## config.mk

```make
export PLATFORM = ihp-sg13g2
export DESIGN_NAME = phase_sequencer
export DESIGN_NICKNAME = d
export VERILOG_FILES = /design/src/rtl/phase_sequencer.sv
export SDC_FILE = /design/constraint.sdc
export NUM_CORES = 1
export LEC_CHECK = 0
export CAP_MARGIN = 20
export CORE_UTILIZATION = 55
export DETAILED_ROUTE_END_ITERATION = 10
export DONT_BUFFER_PORTS = 1
export GPL_TIMING_DRIVEN = 0
export PLACE_DENSITY_LB_ADDON = 0.25
export RECOVER_POWER = 25
export SKIP_CTS_REPAIR_TIMING = 1
export SYNTH_ARGS = -nofsm -noshare
export SYNTH_HDL_FRONTEND = slang
export SYNTH_SLANG_ARGS = --single-unit
```

## constraint.sdc

```tcl
create_clock -name clk -period 1.1 [get_ports clk]
set_input_delay 0 -clock clk [delete_from_list [all_inputs] [get_ports clk]]
set_output_delay 0 -clock clk [all_outputs]
set_load 0.02 [all_outputs]
```

## src/rtl/phase_sequencer.sv

```systemverilog
// phase_sequencer: steps each instruction through fetch/exec1/exec2 phases for the decoder,
// latches the fetched word into ir, halts on STP and counts executed instructions.
module phase_sequencer #(
  parameter int FETCH_CYCLES = 1,
  parameter int CNT_W        = 16
) (
  input  logic             clk,
  input  logic             reset,
  input  logic             hold,
  input  logic [15:0]      instr_in,
  output logic [15:0]      ir,
  output logic             fe,
  output logic             e1,
  output logic             e2,
  output logic             halted,
  output logic [CNT_W-1:0] instr_count
);
  typedef enum logic [1:0] {FETCH, EXEC1, EXEC2, HALT} state_t;
  state_t           r_state, w_next;
  logic [2:0]       r_fcnt;
  logic [15:0]      r_ir;
  logic [CNT_W-1:0] r_cnt;
  logic             w_last, w_stp, w_two, w_run;
  always_comb begin
    w_last = r_fcnt == 3'(FETCH_CYCLES - 1);
    w_stp  = r_ir[15:11] == 5'b00000;
    // ADM/SBM, LDR and LDA need a second execute phase
    w_two  = (r_ir[15:14] == 2'b00 && r_ir[12]) || r_ir[15:11] == 5'b01110 || r_ir[15:13] == 3'b110;
    w_next = r_state == FETCH ? (w_last ? EXEC1 : FETCH) :
             r_state == EXEC1 ? (w_stp ? HALT : w_two ? EXEC2 : FETCH) :
             r_state == EXEC2 ? FETCH : HALT;
  end
  always_ff @(posedge clk) begin
    if (reset) begin
      r_state <= FETCH;
      r_fcnt  <= '0;
      r_ir    <= '0;
      r_cnt   <= '0;
    end else if (!hold) begin
      r_state <= w_next;
      if (r_state == FETCH) r_fcnt <= w_last ? 3'd0 : r_fcnt + 3'd1;
      if (r_state == FETCH && w_last) r_ir <= instr_in;
      if (r_state == EXEC1) r_cnt <= r_cnt + 1'b1;
    end
  end
  always_comb begin
    w_run       = ~hold & ~reset;
    fe          = w_run && r_state == FETCH;
    e1          = w_run && r_state == EXEC1;
    e2          = w_run && r_state == EXEC2;
    halted      = r_state == HALT;
    ir          = r_ir;
    instr_count = r_cnt;
  end
endmodule

```

# --- Yosys cells after proc, flatten, opt, wreduce, memory -nomap -nowiden ---
# Index checks and enable logic that the tools add are counted.
word_totals:
  mem_bits_rw: 0
  memories: 0
  regBits: 37
  latch_bits: 0
  output_inout_bits: 36
  romBits: 0
classes:
  add_sub_neg: 2
  mul: 0
  shifts: 0
  reduce_logical: 14
  magnitude_cmp: 0
  bitwise_logic: 3
  div_mod_pow: 0
  muxes: 7
  eq_ne: 5
op_table:
  columns: ["op", "n"]
  rows:
  - ["16-bit by 1-bit adder with 16-bit output, second input constant", 1]
  - ["2-bit 2-to-1 mux", 5]
  - ["2-bit AND reduction", 3]
  - ["5-bit by 4-bit equality test with 1-bit output, second input constant", 1]
  - ["1-bit logical AND", 5]
  - ["5-bit logical NOT", 1]
  - ["2-bit equality test, second input constant", 2]
  - ["2-bit logical NOT", 2]
  - ["3-bit by 1-bit adder with 3-bit output, second input constant", 1]
  - ["3-bit equality test, second input constant", 1]
  - ["3-bit logical NOT", 1]
  - ["3-bit 2-to-1 mux", 1]
  - ["2-bit by 1-bit equality test with 1-bit output, second input constant", 1]
  - ["1-bit logical OR", 2]
  - ["1-bit NOT", 2]
  - ["1-bit AND", 1]
  - ["1-bit 2-to-1 mux", 1]

# --- Depth between registers and ports, before layout ---
logic_depth:
  word_depth: 8
  ltp_mapped: 7

# --- Worst setup path before layout ---
# Ideal clock, no wire load.
synth_timing:
  path_type: "reg2reg"
  startpoint: "register r_cnt[0] (netlist: instr_count[0])"
  endpoint: "register r_cnt[15] (netlist: instr_count[15])"
  setup_ps: 118
  period_less_slack_ps: 1099
  stages_incl_launch_ff: 6
  required_time_ps: 982
  t_arrival_ps: 981
  path_buffers: 1
  path_slack_ps: 1
  cell_sequence: "dfrbpq_1 and4_1 and4_1 buf_4 nand4_1 mux2_1"
synth_via:
  elab_chain_len: 1
synth_rtl:
  columns: ["element", "line", "rtl"]
  rows:
  - ["from (decl)", "22", "logic [CNT_W-1:0] r_cnt;"]
  - ["from (signal assigned)", "43", "if (r_state == EXEC1) r_cnt <= r_cnt + 1'b1;"]
  - ["16-bit by 1-bit adder with 16-bit output", "43", null]
# No other way between the ends.
# A chain may end at the register's enable or synchronous reset.

# --- Worst setup path after layout ---
layout_timing:
  startpoint: "register r_state[0]"
  endpoint: "register r_cnt[15] (netlist: instr_count[15])"
layout_via:
  elab_chain_len: 2
layout_rtl:
  columns: ["element", "line", "rtl"]
  rows:
  - ["from (decl)", "19", "state_t r_state, w_next;"]
  - ["from (signal assigned)", "40", "r_state <= w_next;"]
  - ["2-bit by 1-bit equality test with 1-bit output", "43", null]
  - ["2-bit AND reduction (no source line)", null, null]
# No other way between the ends.

==> flow_summary.yaml <==
place:
  routabilityCongestion: 0.484
  pre_cts_slack_ps: -344
  numPortBuffers: 0
  place_hpwl_mm: 4.65
sta:
  finalSetupViolations: 3
  timing.final.crit_period_ps: 1110
  fin_hold_ws_ps: 27.5
  worstMarginPinSlew_ps: 440
  relSlewSlack_pct: 82.5
  fin_ws_ps: -11.8
  finalHoldViolations: 0
  fin_skew_ps: 5.05
  slew_viol_final: 0
  rsz0062_at_grt: "true"
  fmax_mhz: 899
  finalCritPeriodShare_pct: 101
  drv_fanout: 0
clock_tree:
  ctsLongestPathBuffers: 2
  cts_htree_levels: 3
  cts_tree: "built"
  cts_made_buffers: 9
  clk_pin_slew_ps: 40
  insertion_delay_ps: 220
  cts_sinks: 37
  cts_root_buf: "buf_4"
power_and_ir_drop:
  peakVddDrop_mv: 6.93
  power.leakage_nw: 118
  power_density_mw_per_mm2: 636
setup_path:
  r2r-end: "instr_count[15]$_SDFFE_PP0P_"
  endpoint_kind: "flop"
  cp-startpoint: "r_state[0]$_SDFFE_PP0N_"
  start_kind: "flop"
  path_max_fanout: 6
  worstPathArrival_ps: 1220
  required_ps: 1210
  r2r_slack_ps: -10
  r2r-start: "r_state[0]$_SDFFE_PP0N_"
  worstSetupPathType: "flop to flop"
  reg2reg_depth: 6
floorplanning:
  placementRows: 20
  die_w_um: 113
  coreArea_sq_mm: 0.00584
  fp.dieH_um: 113
  initial_core_util_pct: 57.1
  die_area_sq_mm: 0.0127
  n_tap_cell: 0
  num_io_pins: 55
layout:
  nNetsFinal: 310
  num_antenna_cells: 0
  seq_area_sq_mm: 0.00183
  multiInputGateArea_sq_mm: 0.00143
  syn_to_final_growth_pct: 34.3
  nFillCells: 233
  drive_gt1_share_pct: 15.4
routing:
  vias: 1594
  drt-wirelength-per-cell_um: 23.7
  drtIter0Drc: 82
  drc: 0
  drt_first_pass_iters: 4
  drtAntennaViolNets: 0
  viasPerCell: 5.46
  wl_mm: 6.91
logic_synthesis:
  synthTopCellsByCount: "nand2_1, dfrbpq_1, a21oi_1"
  synth_top_area_share_pct: 54.3
  ys_seq_elements: 37
  ys_warn_count: 1
  yosys_most_used_dff: "dfrbpq_1"
  seq_area_frac_synth_pct: 54.3
  synth.most_common_cell: "nand2_1"
  synth_area_sq_mm: 0.00334
  syn_inst: 199
  ys_types: 28
  synth_top_area_cell: "dfrbpq_1"
  avgSynthCellArea_sq_um: 16.8
  synthTopCellsByArea: "dfrbpq_1, nand2_1, a21oi_1, nor2_1, xor2_1"
grt:
  grt_pass1_wl_mm: 9.31
  grtUsagemetal4_pct: 0
  grt_usage_pct: 6.81
  metal2_usage_pct: 18.4
  grt_util_metal3_pct: 9.90
  grt_max_degree: 9
  busiest_layer: "Metal2"
  antenna_found_initial: 0
  overflow: 0
  grt_pass1_vias: 1433
worst_hold_path:
  min_to: "r_fcnt[2]$_SDFFE_PP0P_"
  worstHoldStart: "hold"
  hp-class: "primary input to flop"
  whs_path_depth: 4
outcome:
  violations: "setup timing"
  outcome: "finished, violations left"
run:
  drv_cap: 0
power by group:
part           total, mW  switching [mW]  internal, mW
Clock              0.627           0.319         0.308
Combinational      0.287           0.134         0.153
Sequential          1.94          0.0565          1.88
through the flow:
step	area, sq um	power, mW	setup TNS, ps	instances	util (%)
after floorplan	3600	2.07	0	235	-
after global placement	3600	2.11	-531	235	61.6
after detailed placement	3670	2.12	-5360	245	62.9
after CTS	3820	2.74	-5830	257	65.4
after global routing	4490	2.96	-791	292	76.8
final	4490	2.85	-21.7	292	76.8
state kept, by name, summed over array words and instances, names as in the netlist:
signal / flops
ir: 16
instr_count: 16
r_fcnt: 3
r_state: 2
worst max-delay path by stage:
stage / end / slack, ps / cells after the start
2_1_floorplan: instr_count[15]$_SDFFE_PP0P_ / 1 / 5
3_3_place_gp: instr_count[15]$_SDFFE_PP0P_ / -70 / 5
3_5_place_dp: ir[7]$_SDFFE_PP0P_ / -340 / 9
4_1_cts: ir[7]$_SDFFE_PP0P_ / -360 / 9
5_1_grt: instr_count[15]$_SDFFE_PP0P_ / -70 / 6
6_report: instr_count[15]$_SDFFE_PP0P_ / -10 / 6
layout make-up:
cell class / count / area share, %
Buffer: 10 / 3.16
Clock buffer: 9 / 2.91
Clock inverter: 3 / 0.364
Inverter: 5 / 0.607
Multi-Input combinational cell: 145 / 31.8
Sequential cell: 37 / 40.7
Tie cell: 37 / 5.99
Timing Repair Buffer: 46 / 14.5
worst max-delay path, stage by stage, from the launching register on:
cell and delay [ps]:
dfrbpq_2 210, buf_16 80, and4_1 150, and4_1 180
buf_8 90, nand4_1 120, mux2_1 160
cells in the final DEF (no fill, tap or decap), types with 8 or more instances in the layout:
| cell | instances |
|---|---|
| nand3_1 | 8 |
| dfrbpq_1 | 30 |
| buf_1 | 19 |
| inv_1 | 8 |
| tiehi | 37 |
| dlygate4sd3_1 | 24 |
| nor2_1 | 17 |
| a21oi_1 | 20 |
| nand2_1 | 33 |
| nand2_2 | 8 |
| buf_4 | 10 |
per-layer routing:
layer   wire, um  share of wire [%]  vias to the layer above
Metal5         0                  0                        -
Metal4       143                2.1                        0
Metal3      2660                 39                       28
Metal2      4100                 59                      712
Metal1         -                  -                      854
cell families (layout without fill, tap and decap cells):
kind of cell	after synthesis	count (layout)	share of synthesized area, %
buffers and inverters	16	73	4.78
multiplexers	3	3	1.63
AND/OR/NAND/NOR	98	98	25.3
AO/OA/AOI/OAI	35	35	9.89
other	1	37	0.217
flip-flops	37	37	54.3
XOR/XNOR	9	9	3.91
No activity file was read; power rests on OpenSTA's default activity.
